--- src/rtl/spi_slave.sv ---
// Memory-mapped SPI target. An external master clocks 8-bit mode-0 frames
// (MSB first) in and out through single-byte TX/RX buffers. sclk, cs_n and
// mosi are asynchronous and are oversampled on clk, so f_sclk must stay at or
// below f_clk/8.
module spi_slave #(
  parameter logic [31:0] SPIS_BASE_ADDR = 32'h40006000,
  parameter int unsigned SYNC_STAGES    = 2  // at least 2
) (
  input  logic        clk,
  input  logic        rst,
  input  logic [31:0] mem_addr,
  input  logic [31:0] mem_wdata,
  input  logic        mem_we,
  input  logic        mem_re,
  output logic [31:0] mem_rdata,
  input  logic        spis_sclk,
  input  logic        spis_cs_n,
  input  logic        spis_mosi,
  output logic        spis_miso,
  output logic        spis_miso_oe,
  output logic        irq
);

  typedef enum logic [0:0] {StIdle, StActive} state_e;

  state_e state_q, state_d;

  logic [SYNC_STAGES-1:0] sclk_sync_q, cs_sync_q, mosi_sync_q;
  logic sclk_prev_q, cs_prev_q;
  logic sclk_s, cs_s, mosi_s;
  logic sclk_rise, sclk_fall, cs_fall, cs_rise;

  logic [7:0] tx_buf_q, tx_buf_d;
  logic       tx_full_q, tx_full_d;
  logic [7:0] rx_data_q, rx_data_d;
  logic       rx_valid_q, rx_valid_d;
  logic       overrun_q, overrun_d;
  logic       underrun_q, underrun_d;
  logic [2:0] ctrl_q, ctrl_d;
  logic [7:0] shift_tx_q, shift_tx_d;
  logic [7:0] shift_rx_q, shift_rx_d;
  logic [2:0] bit_cnt_q, bit_cnt_d;
  logic       reload_q, reload_d;  // byte done, reload shift_tx on next sclk fall
  logic       fill_q, fill_d;      // 0xFF filler loaded, underrun once it is clocked
  logic       mem_re_q;
  logic       irq_q, irq_d;

  logic       en, rx_ie, tx_ie;
  logic       frame_start, frame_end, bit_rise, bit_fall, busy;
  logic       hit, rd_rx, wr_tx, wr_status, wr_ctrl;
  logic [1:0] off;
  logic [7:0] rx_byte;
  logic       unused_bits;

  assign en    = ctrl_q[0];
  assign rx_ie = ctrl_q[1];
  assign tx_ie = ctrl_q[2];

  assign sclk_s    = sclk_sync_q[SYNC_STAGES-1];
  assign cs_s      = cs_sync_q[SYNC_STAGES-1];
  assign mosi_s    = mosi_sync_q[SYNC_STAGES-1];
  assign sclk_rise = sclk_s & ~sclk_prev_q;
  assign sclk_fall = ~sclk_s & sclk_prev_q;
  assign cs_fall   = ~cs_s & cs_prev_q;
  assign cs_rise   = cs_s & ~cs_prev_q;

  assign hit       = (mem_addr[31:4] == SPIS_BASE_ADDR[31:4]);
  assign off       = mem_addr[3:2];
  // Read side effects only on the first cycle of a read burst.
  assign rd_rx     = mem_re & ~mem_re_q & hit & (off == 2'd1);
  assign wr_tx     = mem_we & hit & (off == 2'd0);
  assign wr_status = mem_we & hit & (off == 2'd2);
  assign wr_ctrl   = mem_we & hit & (off == 2'd3);
  assign rx_byte   = {shift_rx_q[6:0], mosi_s};
  assign irq       = irq_q;

  assign unused_bits = ^{mem_addr[1:0], mem_wdata[31:8]};

  // Synchronizers plus one extra sample for edge detection; preset to bus idle.
  always_ff @(posedge clk or posedge rst) begin
    if (rst) begin
      sclk_sync_q <= '0;
      cs_sync_q   <= '1;
      mosi_sync_q <= '0;
      sclk_prev_q <= 1'b0;
      cs_prev_q   <= 1'b1;
    end else begin
      sclk_sync_q <= {sclk_sync_q[SYNC_STAGES-2:0], spis_sclk};
      cs_sync_q   <= {cs_sync_q[SYNC_STAGES-2:0], spis_cs_n};
      mosi_sync_q <= {mosi_sync_q[SYNC_STAGES-2:0], spis_mosi};
      sclk_prev_q <= sclk_s;
      cs_prev_q   <= cs_s;
    end
  end

  // FSM state register.
  always_ff @(posedge clk or posedge rst) begin
    if (rst) begin
      state_q <= StIdle;
    end else begin
      state_q <= state_d;
    end
  end

  // FSM next state: frames start on a cs_n fall, end on cs_n rise or disable.
  always_comb begin
    state_d = state_q;
    unique case (state_q)
      StIdle:   if (en && cs_fall) state_d = StActive;
      StActive: if (!en || cs_rise) state_d = StIdle;
    endcase
  end

  // FSM outputs: engine strobes and the MISO pad.
  always_comb begin
    frame_start  = 1'b0;
    frame_end    = 1'b0;
    bit_rise     = 1'b0;
    bit_fall     = 1'b0;
    busy         = 1'b0;
    spis_miso    = 1'b1;
    spis_miso_oe = 1'b0;
    unique case (state_q)
      StIdle: frame_start = en & cs_fall;
      StActive: begin
        busy         = 1'b1;
        spis_miso    = shift_tx_q[7];
        spis_miso_oe = 1'b1;
        if (!en || cs_rise) begin
          frame_end = 1'b1;
        end else begin
          bit_rise = sclk_rise;
          bit_fall = sclk_fall;
        end
      end
    endcase
  end

  // Register and shift-engine next state. Order encodes collision priority:
  // bus clears first, engine sets next, TXDATA write last.
  always_comb begin
    tx_buf_d   = tx_buf_q;
    tx_full_d  = tx_full_q;
    rx_data_d  = rx_data_q;
    rx_valid_d = rx_valid_q;
    overrun_d  = overrun_q;
    underrun_d = underrun_q;
    ctrl_d     = ctrl_q;
    shift_tx_d = shift_tx_q;
    shift_rx_d = shift_rx_q;
    bit_cnt_d  = bit_cnt_q;
    reload_d   = reload_q;
    fill_d     = fill_q;

    if (rd_rx) rx_valid_d = 1'b0;
    if (wr_status) begin
      if (mem_wdata[2]) overrun_d = 1'b0;
      if (mem_wdata[4]) underrun_d = 1'b0;
    end

    if (frame_start) begin
      bit_cnt_d  = '0;
      shift_rx_d = '0;
      reload_d   = 1'b0;
      fill_d     = 1'b0;
      if (tx_full_q) begin
        shift_tx_d = tx_buf_q;
        tx_full_d  = 1'b0;
      end else begin
        shift_tx_d = 8'hFF;
        underrun_d = 1'b1;
      end
    end

    if (frame_end) begin
      bit_cnt_d  = '0;
      shift_rx_d = '0;
      reload_d   = 1'b0;
      fill_d     = 1'b0;
    end

    if (bit_rise) begin
      shift_rx_d = rx_byte;
      // A reloaded 0xFF filler only counts as underrun once the master clocks
      // it, so the trailing sclk fall of a frame's last byte raises nothing.
      if (fill_q) begin
        underrun_d = 1'b1;
        fill_d     = 1'b0;
      end
      if (bit_cnt_q == 3'd7) begin
        bit_cnt_d = '0;
        reload_d  = 1'b1;
        // rx_valid_d already reflects a same-cycle RXDATA read.
        if (!rx_valid_d) begin
          rx_data_d  = rx_byte;
          rx_valid_d = 1'b1;
        end else begin
          overrun_d = 1'b1;
        end
      end else begin
        bit_cnt_d = bit_cnt_q + 3'd1;
      end
    end

    if (bit_fall) begin
      if (reload_q) begin
        reload_d = 1'b0;
        if (tx_full_q) begin
          shift_tx_d = tx_buf_q;
          tx_full_d  = 1'b0;
        end else begin
          shift_tx_d = 8'hFF;
          fill_d     = 1'b1;
        end
      end else if (bit_cnt_q != 3'd0) begin
        shift_tx_d = {shift_tx_q[6:0], 1'b0};
      end
    end

    if (wr_tx) begin
      tx_buf_d  = mem_wdata[7:0];
      tx_full_d = 1'b1;
    end
    if (wr_ctrl) ctrl_d = mem_wdata[2:0];
  end

  // Interrupt level, registered from the current flags.
  always_comb begin
    irq_d = (rx_ie & rx_valid_q) | (tx_ie & ~tx_full_q & busy);
  end

  // Register and engine state.
  always_ff @(posedge clk or posedge rst) begin
    if (rst) begin
      tx_buf_q   <= '0;
      tx_full_q  <= 1'b0;
      rx_data_q  <= '0;
      rx_valid_q <= 1'b0;
      overrun_q  <= 1'b0;
      underrun_q <= 1'b0;
      ctrl_q     <= '0;
      shift_tx_q <= '0;
      shift_rx_q <= '0;
      bit_cnt_q  <= '0;
      reload_q   <= 1'b0;
      fill_q     <= 1'b0;
      mem_re_q   <= 1'b0;
      irq_q      <= 1'b0;
    end else begin
      tx_buf_q   <= tx_buf_d;
      tx_full_q  <= tx_full_d;
      rx_data_q  <= rx_data_d;
      rx_valid_q <= rx_valid_d;
      overrun_q  <= overrun_d;
      underrun_q <= underrun_d;
      ctrl_q     <= ctrl_d;
      shift_tx_q <= shift_tx_d;
      shift_rx_q <= shift_rx_d;
      bit_cnt_q  <= bit_cnt_d;
      reload_q   <= reload_d;
      fill_q     <= fill_d;
      mem_re_q   <= mem_re;
      irq_q      <= irq_d;
    end
  end

  // Read mux, pure decode of the address.
  always_comb begin
    mem_rdata = '0;
    if (hit) begin
      unique case (off)
        2'd1:    mem_rdata = {24'b0, rx_data_q};
        2'd2:    mem_rdata = {27'b0, underrun_q, busy, overrun_q, tx_full_q, rx_valid_q};
        2'd3:    mem_rdata = {29'b0, ctrl_q};
        default: mem_rdata = '0;
      endcase
    end
  end

endmodule

--- config.mk ---
export PLATFORM = ihp-sg13g2
export DESIGN_NAME = spi_slave
export DESIGN_NICKNAME = d
export VERILOG_FILES = /design/src/rtl/spi_slave.sv
export SDC_FILE = /design/constraint.sdc
export NUM_CORES = 1
export LEC_CHECK = 0
export ABC_AREA = 1
export BUFFER_PORTS_ARGS = -buffer_cell sg13g2_buf_4
export CORE_UTILIZATION = 44
export CTS_CLUSTER_SIZE = 8
export DETAILED_ROUTE_END_ITERATION = 6
export PLACE_DENSITY = 0.72
export SYNTH_ARGS = -nofsm -noshare
export SYNTH_HDL_FRONTEND = slang
export SYNTH_SLANG_ARGS = --single-unit
--- constraint.sdc ---
create_clock -name clk -period 3.5 [get_ports clk]
set_input_delay 0.7 -clock clk [delete_from_list [all_inputs] [get_ports clk]]
set_output_delay 0.7 -clock clk [all_outputs]
set_load 0.02 [all_outputs]
--- ihp-sg13g2_excerpts/config.mk ---
# Excerpt of ihp-sg13g2/config.mk
# The design's config.mk overrides what is set with ?=.
export DONT_USE_CELLS += \
sg13g2_lgcp_1 \
sg13g2_sighold \
sg13g2_slgcp_1 \
sg13g2_dfrbp_2
export IO_PLACER_V ?= Metal2
export IO_PLACER_H ?= Metal3
export CORE_MARGIN ?= 17.5
export PLACE_DENSITY ?= 0.65
export MIN_ROUTING_LAYER    ?= Metal2
export MAX_ROUTING_LAYER    ?= Metal5
--- ihp-sg13g2_excerpts/tech.lef ---
# Excerpt of ihp-sg13g2/lef/sg13g2_tech.lef
LAYER Metal2
  TYPE ROUTING ;
  DIRECTION VERTICAL ;
  PITCH 0.48 ;
  WIDTH 0.20 ;
END Metal2
LAYER Metal3
  TYPE ROUTING ;
  DIRECTION HORIZONTAL ;
  PITCH 0.42 ;
  WIDTH 0.20 ;
END Metal3
LAYER Metal4
  TYPE ROUTING ;
  DIRECTION VERTICAL ;
  PITCH 0.48 ;
  WIDTH 0.20 ;
END Metal4
LAYER Metal5
  TYPE ROUTING ;
  DIRECTION HORIZONTAL ;
  PITCH 0.42 ;
  WIDTH 0.20 ;
END Metal5
# Excerpt of ihp-sg13g2/lef/sg13g2_stdcell.lef
SITE CoreSite
  CLASS CORE ;
  SIZE 0.48 BY 3.78 ;
END CoreSite
--- ihp-sg13g2_excerpts/setRC.tcl ---
# Excerpt of ihp-sg13g2/setRC.tcl
# kohm/um and pF/um, for estimates until the routed wires are extracted.
set_layer_rc -layer Metal2 -resistance 2.53519E-03 -capacitance 1.69121E-04
set_layer_rc -layer Metal3 -resistance 1.54329E-03 -capacitance 1.82832E-04
set_layer_rc -layer Metal4 -resistance 6.31424E-04 -capacitance 1.66454E-04
set_layer_rc -layer Metal5 -resistance 6.84051E-04 -capacitance 8.57431E-05
set_wire_rc -signal -resistance 2.07259E-03 -capacitance 1.73072E-04
set_wire_rc -clock -resistance 2.48603E-03 -capacitance 1.44812E-04
--- ihp-sg13g2_excerpts/cells.lib ---
/* Parts of the Liberty data used for synthesis and timing (excerpt, values as in the source).
   Cells: for some kinds of gate, the type with the most total area after synthesis. It also covers
   part of the worst setup path after layout. Some of that path's arcs have their delay table, with
   only the index points near the path's slews and loads. Everything else is left out. */
/* ihp-sg13g2/lib/sg13g2_stdcell_typ_1p20V_25C.lib */
library (sg13g2_stdcell_typ_1p20V_25C) {
  delay_model : table_lookup;
  capacitive_load_unit (1,pf);
  leakage_power_unit : "1pW";
  time_unit : "1ns";
  voltage_unit : "1V";
  nom_temperature : 25;
  nom_voltage : 1.2;
  operating_conditions (sg13g2_stdcell_typ_1p20V_25C) {
    process : 1;
    temperature : 25;
    voltage : 1.2;
  }
  lu_table_template (TIMING_DELAY_7x7ds1) {
    variable_1 : input_net_transition;
    variable_2 : total_output_net_capacitance;
  }
  cell (sg13g2_buf_1) {
    area : 7.2576;
    cell_leakage_power : 110.317;
    pin (X) {
      direction : "output";
      function : "A";
    }
    pin (A) {
      direction : "input";
      capacitance : 0.00226339;
    }
  }
  cell (sg13g2_buf_4) {
    area : 14.5152;
    pin (X) {
      direction : "output";
      function : "A";
      timing () {
        related_pin : "A";
        timing_sense : positive_unate;
        timing_type : combinational;
        cell_rise (TIMING_DELAY_7x7ds1) {
          index_1 ("0.0186, 0.0966, 0.174");
          index_2 ("0.001, 0.0936");
          values ( \
            "0.0708627, 0.146472", \
            "0.112562, 0.189354", \
            "0.142069, 0.221334" \
          );
        }
      }
    }
    pin (A) {
      direction : "input";
      capacitance : 0.00370215;
    }
  }
  cell (sg13g2_dfrbpq_1) {
    area : 48.9888;
    cell_leakage_power : 510.516;
    pin (Q) {
      direction : "output";
      function : "IQ";
    }
    pin (CLK) {
      direction : "input";
      capacitance : 0.00276968;
    }
    pin (D) {
      direction : "input";
      capacitance : 0.00141962;
    }
    pin (RESET_B) {
      direction : "input";
      capacitance : 0.00508666;
    }
    ff (IQ,IQN) {
      clear : "RESET_B'";
      clocked_on : "CLK";
      next_state : "D";
    }
  }
  cell (sg13g2_inv_1) {
    area : 5.4432;
    cell_leakage_power : 63.0032;
    pin (Y) {
      direction : "output";
      function : "!(A)";
      timing () {
        related_pin : "A";
        timing_sense : negative_unate;
        timing_type : combinational;
        cell_fall (TIMING_DELAY_7x7ds1) {
          index_1 ("0.0966, 0.174");
          index_2 ("0.001, 0.0234, 0.039");
          values ( \
            "0.0396842, 0.11785, 0.155482", \
            "0.0504068, 0.151895, 0.196172" \
          );
        }
      }
    }
    pin (A) {
      direction : "input";
      capacitance : 0.00286745;
    }
  }
  cell (sg13g2_inv_2) {
    area : 7.2576;
    pin (Y) {
      direction : "output";
      function : "!(A)";
      timing () {
        related_pin : "A";
        timing_sense : negative_unate;
        timing_type : combinational;
        cell_fall (TIMING_DELAY_7x7ds1) {
          index_1 ("0.0186, 0.0966, 0.174");
          index_2 ("0.001, 0.0468, 0.078");
          values ( \
            "0.0173028, 0.0716669, 0.106156", \
            "0.0342181, 0.117249, 0.15504", \
            "0.0429622, 0.15119, 0.195612" \
          );
        }
      }
    }
    pin (A) {
      direction : "input";
      capacitance : 0.00567488;
    }
  }
  cell (sg13g2_nand2_1) {
    area : 7.2576;
    cell_leakage_power : 81.2456;
    pin (Y) {
      direction : "output";
      function : "!(A*B)";
    }
    pin (A) {
      direction : "input";
      capacitance : 0.00288593;
    }
    pin (B) {
      direction : "input";
      capacitance : 0.00297812;
    }
  }
  cell (sg13g2_nand2b_2) {
    area : 14.5152;
    pin (Y) {
      direction : "output";
      function : "!(!A_N*B)";
      timing () {
        related_pin : "A_N";
        timing_sense : positive_unate;
        timing_type : combinational;
        cell_fall (TIMING_DELAY_7x7ds1) {
          index_1 ("0.0186, 0.0966");
          index_2 ("0.001, 0.0468");
          values ( \
            "0.0842136, 0.188233", \
            "0.122387, 0.226631" \
          );
        }
      }
    }
    pin (A_N) {
      direction : "input";
      capacitance : 0.00219968;
    }
    pin (B) {
      direction : "input";
      capacitance : 0.00561566;
    }
  }
  cell (sg13g2_nor2_1) {
    area : 7.2576;
    pin (Y) {
      direction : "output";
      function : "!(A+B)";
      timing () {
        related_pin : "A";
        timing_sense : negative_unate;
        timing_type : combinational;
        cell_rise (TIMING_DELAY_7x7ds1) {
          index_1 ("0.0966, 0.174, 0.3294");
          index_2 ("0.001, 0.0234, 0.039");
          values ( \
            "0.0656106, 0.20404, 0.294121", \
            "0.078468, 0.231196, 0.322426", \
            "0.0942048, 0.278964, 0.376611" \
          );
        }
      }
    }
    pin (A) {
      direction : "input";
      capacitance : 0.00304068;
    }
    pin (B) {
      direction : "input";
      capacitance : 0.00291906;
    }
  }
  cell (sg13g2_nor2_2) {
    area : 10.8864;
    cell_leakage_power : 165.861;
    pin (Y) {
      direction : "output";
      function : "!(A+B)";
      timing () {
        related_pin : "A";
        timing_sense : negative_unate;
        timing_type : combinational;
        cell_rise (TIMING_DELAY_7x7ds1) {
          index_1 ("0.0186, 0.0966");
          index_2 ("0.001, 0.0234, 0.039");
          values ( \
            "0.0393946, 0.106203, 0.15156", \
            "0.0627281, 0.136898, 0.183051" \
          );
        }
      }
    }
    pin (A) {
      direction : "input";
      capacitance : 0.00580332;
    }
    pin (B) {
      direction : "input";
      capacitance : 0.00560432;
    }
  }
}
**Word level (Yosys, flattened, before mapping)**

Index checks and enable logic that the tools add are counted.

- Input bits: 71
- Bits in registers: 54
- Output and inout bits: 35

- Eq/ne operators: 5
- Reduce and logical (&&, ||, !) cells: 7
- Bitwise gates (word level): 24
- $add $sub $neg: 1
- Multiplexer cells: 58

Operators by type and width:

| operator | count |
|---|---|
| 2-to-1 mux 8 bit | 6 |
| 2-to-1 mux 1 bit | 43 |
| == test 28 x 27 -> 1 bit, second input constant | 1 |
| one-hot mux 8 bit (3 select lines) | 1 |
| 2-to-1 mux 7 bit | 3 |
| AND 1 bit | 15 |
| 2-to-1 mux 3 bit | 4 |
| inverter 1 bit | 8 |
| nonzero test 3 bit | 2 |
| == test 2 bit, second input constant | 2 |
| adder 3 x 1 -> 3 bit, second input constant | 1 |
| == test 3 bit, second input constant | 1 |
| AND reduction 3 bit | 1 |
| == test 2 x 1 -> 1 bit, second input constant | 1 |
| zero test 2 bit | 1 |
| one-hot mux 1 bit (2 select lines) | 1 |
| logical AND 1 bit | 1 |
| zero test 1 bit | 1 |
| logical OR 1 bit | 1 |
| bitwise OR 1 bit | 1 |

**Depth between registers and ports, before layout**

- Depth in word-level cells: 11
- Mapped depth: 10
- Depth with buffers taken out: 10

**Least setup slack after synthesis**

OpenSTA, ideal clock, no wires.

- Kind: input-to-output
- From: input port mem_addr[13]
- To: output port mem_rdata[2]
- Cell stages on the path: 7
- Data arrival time: 1.292 ns
- Path buffers: 0
- Slack: 1.508 ns
- Data required time: 2.800 ns
- Cell sequence: nand2_2 nand2b_1 nor2_2 nand2_2 nor2_2 inv_1 a21oi_1

- Cells in the longest elaborated chain, start to end: 2

RTL lines:

| element | RTL line | source |
|---|---|---|
| start, declared | 11 | `input logic [31:0] mem_addr,` |
| == test 28 x 27 -> 1 bit | 67 | `assign hit = (mem_addr[31:4] == SPIS_BASE_ADDR[31:4]);` |
| 2-to-1 mux 8 bit | 270 | `if (hit) begin` |
| end, declared | 15 | `output logic [31:0] mem_rdata,` |

Every way passes these cells.

**Worst setup path after layout**

- From: input port mem_addr[14]
- To: output port mem_rdata[1]

The elaborated chain is that of the path after synthesis.

**The excerpt's cells in the synthesized netlist**

Instances and area:

| cell | count | total area (um^2) |
|---|---|---|
| dfrbpq_1 | 54 | 2645.4 |
| nand2_1 | 70 | 508.0 |
| nor2_2 | 19 | 206.8 |
| buf_1 | 25 | 181.4 |
| inv_1 | 33 | 179.6 |
| nor2_1 | 13 | 94.3 |
| buf_4 | 1 | 14.5 |
| inv_2 | 2 | 14.5 |
| nand2b_2 | 1 | 14.5 |
| other types (19) | 128 | 1266.3 |
| all cells | 346 | 5125.5 |

**Worst setup path after layout, arc by arc**

With extracted wires. A load is pins plus wire; the timer also models wire resistance, so a delay can differ from the table's value at that load.

- Kind: input-to-output
- Input arrival: 0.7000 ns

Arcs:

| cell | arc | edges | input wire delay (ns) | slew at the input (ns) | load (pF) | arc delay (ns) | arrival at the output (ns) |
|---|---|---|---|---|---|---|---|
| buf_4 | A -> X | rise -> rise | 0.0000 | 0.0001 | 0.0067 | 0.0656 | 0.7656 |
| inv_2 | A -> Y | rise -> fall | 0.0000 | 0.0236 | 0.0062 | 0.0248 | 0.7905 |
| nor2_2 | B -> Y | fall -> rise | 0.0000 | 0.0162 | 0.0043 | 0.0404 | 0.8309 |
| nand2_1 | A -> Y | rise -> fall | 0.0000 | 0.0348 | 0.0079 | 0.0650 | 0.8960 |
| nand2b_2 | A_N -> Y | fall -> fall | 0.0001 | 0.0573 | 0.0095 | 0.1225 | 1.0186 |
| nor2_2 | A -> Y | fall -> rise | 0.0001 | 0.0441 | 0.0356 | 0.1518 | 1.1705 |
| inv_1 | A -> Y | rise -> fall | 0.0004 | 0.1604 | 0.0198 | 0.1301 | 1.3010 |
| nor2_1 | A -> Y | fall -> rise | 0.0001 | 0.1024 | 0.0124 | 0.1372 | 1.4383 |
| buf_4 | A -> X | rise -> rise | 0.0002 | 0.1281 | 0.0218 | 0.1420 | 1.5805 |

- Data arrival time: 1.5808 ns
- Data required time: 2.8000 ns
- Slack: 1.2192 ns

==> metrics.md <==
| Metric | Value |
|---|---|
| CP arrival | `around 1.6 ns` |
| Worst setup margin | `roughly 1.2 ns` |
| Worst IR drop on VDD | `a little over 2 mV` |
| Syn_area_per_cell | `14.8 sq um` |
| R2r setup slk | `~2.1 ns` |
| Power density cells | `~210 mW/mm^2` |
| Distinct cells, synth | `28` |
| Netlist Area Pre-Place | `0.00513 sq mm` |
| Total number of vias | `between 2000 and 2500` |
| Initial antenna violation count | `0` |
| Vias per cell | `5.56` |
| Core box area | `between 0.01 and 0.015 sq mm` |
| Tapcells | `0` |
| Rows | `28` |
| Largest net degree at the start of global routing | `9` |
| Final instance area | `0.00612 sq mm` |
| Fraction of layout cells with a size suffix above 1 | `0.248` |
| Ant diodes | `0` |
| PortBufs | `55` |
| Final setup viols | `0` |
| Crit. Startpoint | `mem_addr[14]` |
| Critical path endpoint category | `output port` |
| RSZ-0062 raised after global routing | `false` |
| Register area share after synthesis | `0.516` |
| Post-Route Skew | `0.00722 ns` |
| Cells after Synth | `approximately 350` |
| Number of DRC markers in iteration 0 | `~120` |
| Die area | `0.0204 sq mm` |
| Crit-path slowest cell | `nor2_2` |
| Leak | `360 nW` |
| Detailed Routing Iterations Pass 1 | `4` |
| R2r startpoint | `state_q` |
| Max-cap violation count | `0` |
| Commonest non-fill, non-tap cells in the layout | `70 x nand2_1, 64 x buf_4, 54 x dfrbpq_1` |
| Slowest stage delay, CP | `0.15 ns` |
| Worst R2R Path Depth | `7` |
| Fin Setup TNS | `0 ns` |
| Clock Latency Late Sink | `0.24 ns` |
| Hold crit path type | `flop to flop` |
| Worst slew margin | `0.836` |
| Vias in the first global route | `2462` |
| Outcome | `completed` |
| Most common cell after layout, fill and taps aside | `nand2_1` |
| Hold endpoint | `sclk_sync_q[1]` |
| GPL Wtd Cong | `0.487` |
| First-pass GRT wire length | `15300 um` |
| Post-Route WL | `9620 um` |
| Final Util | `0.538` |
| Post-Place Cell Area | `0.00598 sq mm` |
| Metal3 WL | `just under 4000 um` |
| Clock tree buffer depth | `2` |
| Startpoint Class | `input pin` |
| Tmin final | `2.28 ns` |
| Grt ovf | `0` |
| Clock sinks | `54` |
| Hold_sp | `sclk_sync_q[0]` |
| Synth Warn # | `1` |
| Ports | `106` |
| Routed wire length per instance | `22.7 um` |
| Post-route DRC | `0` |
| DR WL Metal4 | `154 um` |
| Actual slew at the worst max-slew pin | `0.411 ns` |
| WL Metal2 | `5500 um` |
| Clock Pin Slew Worst Setup and Hold Paths | `0.05 ns` |
| Reg2reg end | `shift_tx_q[6]` |
| CP Max Fanout | `7` |
| Period utilization | `0.652` |
| Slew Viols, Final | `0` |
| Fin. Hold Viols | `0` |
| CTS root buffer | `buf_4` |
| Worst EP required | `2.80 ns` |
| Max-fanout violation count | `0` |
| Nets | `494` |
| Global Route Usage Sum | `0.0663` |
| Die width | `143 um` |
| P&R area growth vs syn | `19.4%` |
| Final hold slack | `between 0.15 and 0.2 ns` |
| Fmax | `438 MHz` |
| CTS tree | `built` |
| Yosys reg bits | `54` |
| Final antenna-violating net count | `0` |
| Hold_buf cts | `0` |
| Die height | `143 um` |
| CP Cell Sequence | `buf_4 > inv_2 > nor2_2 > nand2_1 > nand2b_2 > nor2_2 > inv_1 > nor2_1 > buf_4` |
| Critical setup path kind | `input pin to output port` |
| Hold Path Stages | `0` |
| Setup bufs post-CTS | `0` |
| CTS Buf Count | `9` |
| Starting Density | `0.450` |
| H-tree depth | `3` |
| Post-DP HPWL | `7880 um` |
| Post-CTS sizing | `0` |
| Pre-CTS setup slack | `approximately 1.2 ns` |
==> worst max-delay path by stage <==
stage,endpoint,slack [ns]
2_1_floorplan,mem_rdata[2],1.51
3_3_place_gp,mem_rdata[1],1.21
3_5_place_dp,mem_rdata[1],1.22
4_1_cts,mem_rdata[1],1.22
5_1_grt,mem_rdata[1],1.11
6_report,mem_rdata[1],1.22
==> cells by family after synthesis <==
group | Yosys count | share of synthesized area
AOI/OAI and AO/OA | 35 | 0.0676
buffers and inverters | 66 | 0.0885
DFF | 54 | 0.516
other | 1 | 0.00142
and+or+nand+nor | 190 | 0.326
==> cell usage after synthesis, drive strengths merged <==
master,instances,share of area
nand3,43,0.076
dfrbpq,54,0.52
and3,3,0.0074
nand4,3,0.0064
buf,29,0.046
a21oi,11,0.022
nor3,3,0.0067
nand2,83,0.13
o21ai,18,0.032
nor2,32,0.059
and2,2,0.0035
tielo,1,0.0014
a221oi,2,0.0057
nor4,1,0.0042
nand2b,15,0.028
nor2b,5,0.0088
inv,37,0.042
a22oi,4,0.0085
==> final cells by class <==
cell class                 instances  area, sq um
tie                               24          174
inverter                          37          216
clock inverter                     2         10.9
timing repair buffer              72          922
fill                             652         5260
sequential                        54         2650
clock buffer                       9          131
multi-input combinational        225         2020
==> power by group <==
group          total, mW  switching (mW)  internal (mW)
Sequential         0.916          0.0226          0.893
Combinational      0.162          0.0847         0.0773
Clock              0.224           0.128         0.0965
Total               1.30           0.235           1.07
==> worst max-delay path, delay by kind of cell <==
kind	cells	cell delay [ns]
buffers and inverters	4	0.36
and+or+nand+nor	5	0.52
==> state kept, by name (all words and copies together), names as in the netlist, 2 cells and up <==
signal,cells
ctrl_q,3
rx_data_q,8
sclk_sync_q,2
mosi_sync_q,2
shift_rx_q,7
shift_tx_q,8
bit_cnt_q,3
cs_sync_q,2
tx_buf_q,8
==> per-layer routing <==
layer	track usage	part of all wire	vias up
Metal1	-	-	1262
Metal2	0.172	0.57	1061
Metal3	0.101	0.41	29
Metal4	0	0.016	0
Metal5	0	0	-
==> through the flow <==
stage / instances / total power [mW]
2_1_floorplan: 369 / 1.03
3_3_place_gp: 412 / 1.08
3_5_place_dp: 412 / 1.09
4_1_cts: 423 / 1.31
5_1_grt: 423 / 1.35
6_report: 423 / 1.30
Note: power is estimated with default switching activity, not from simulation.
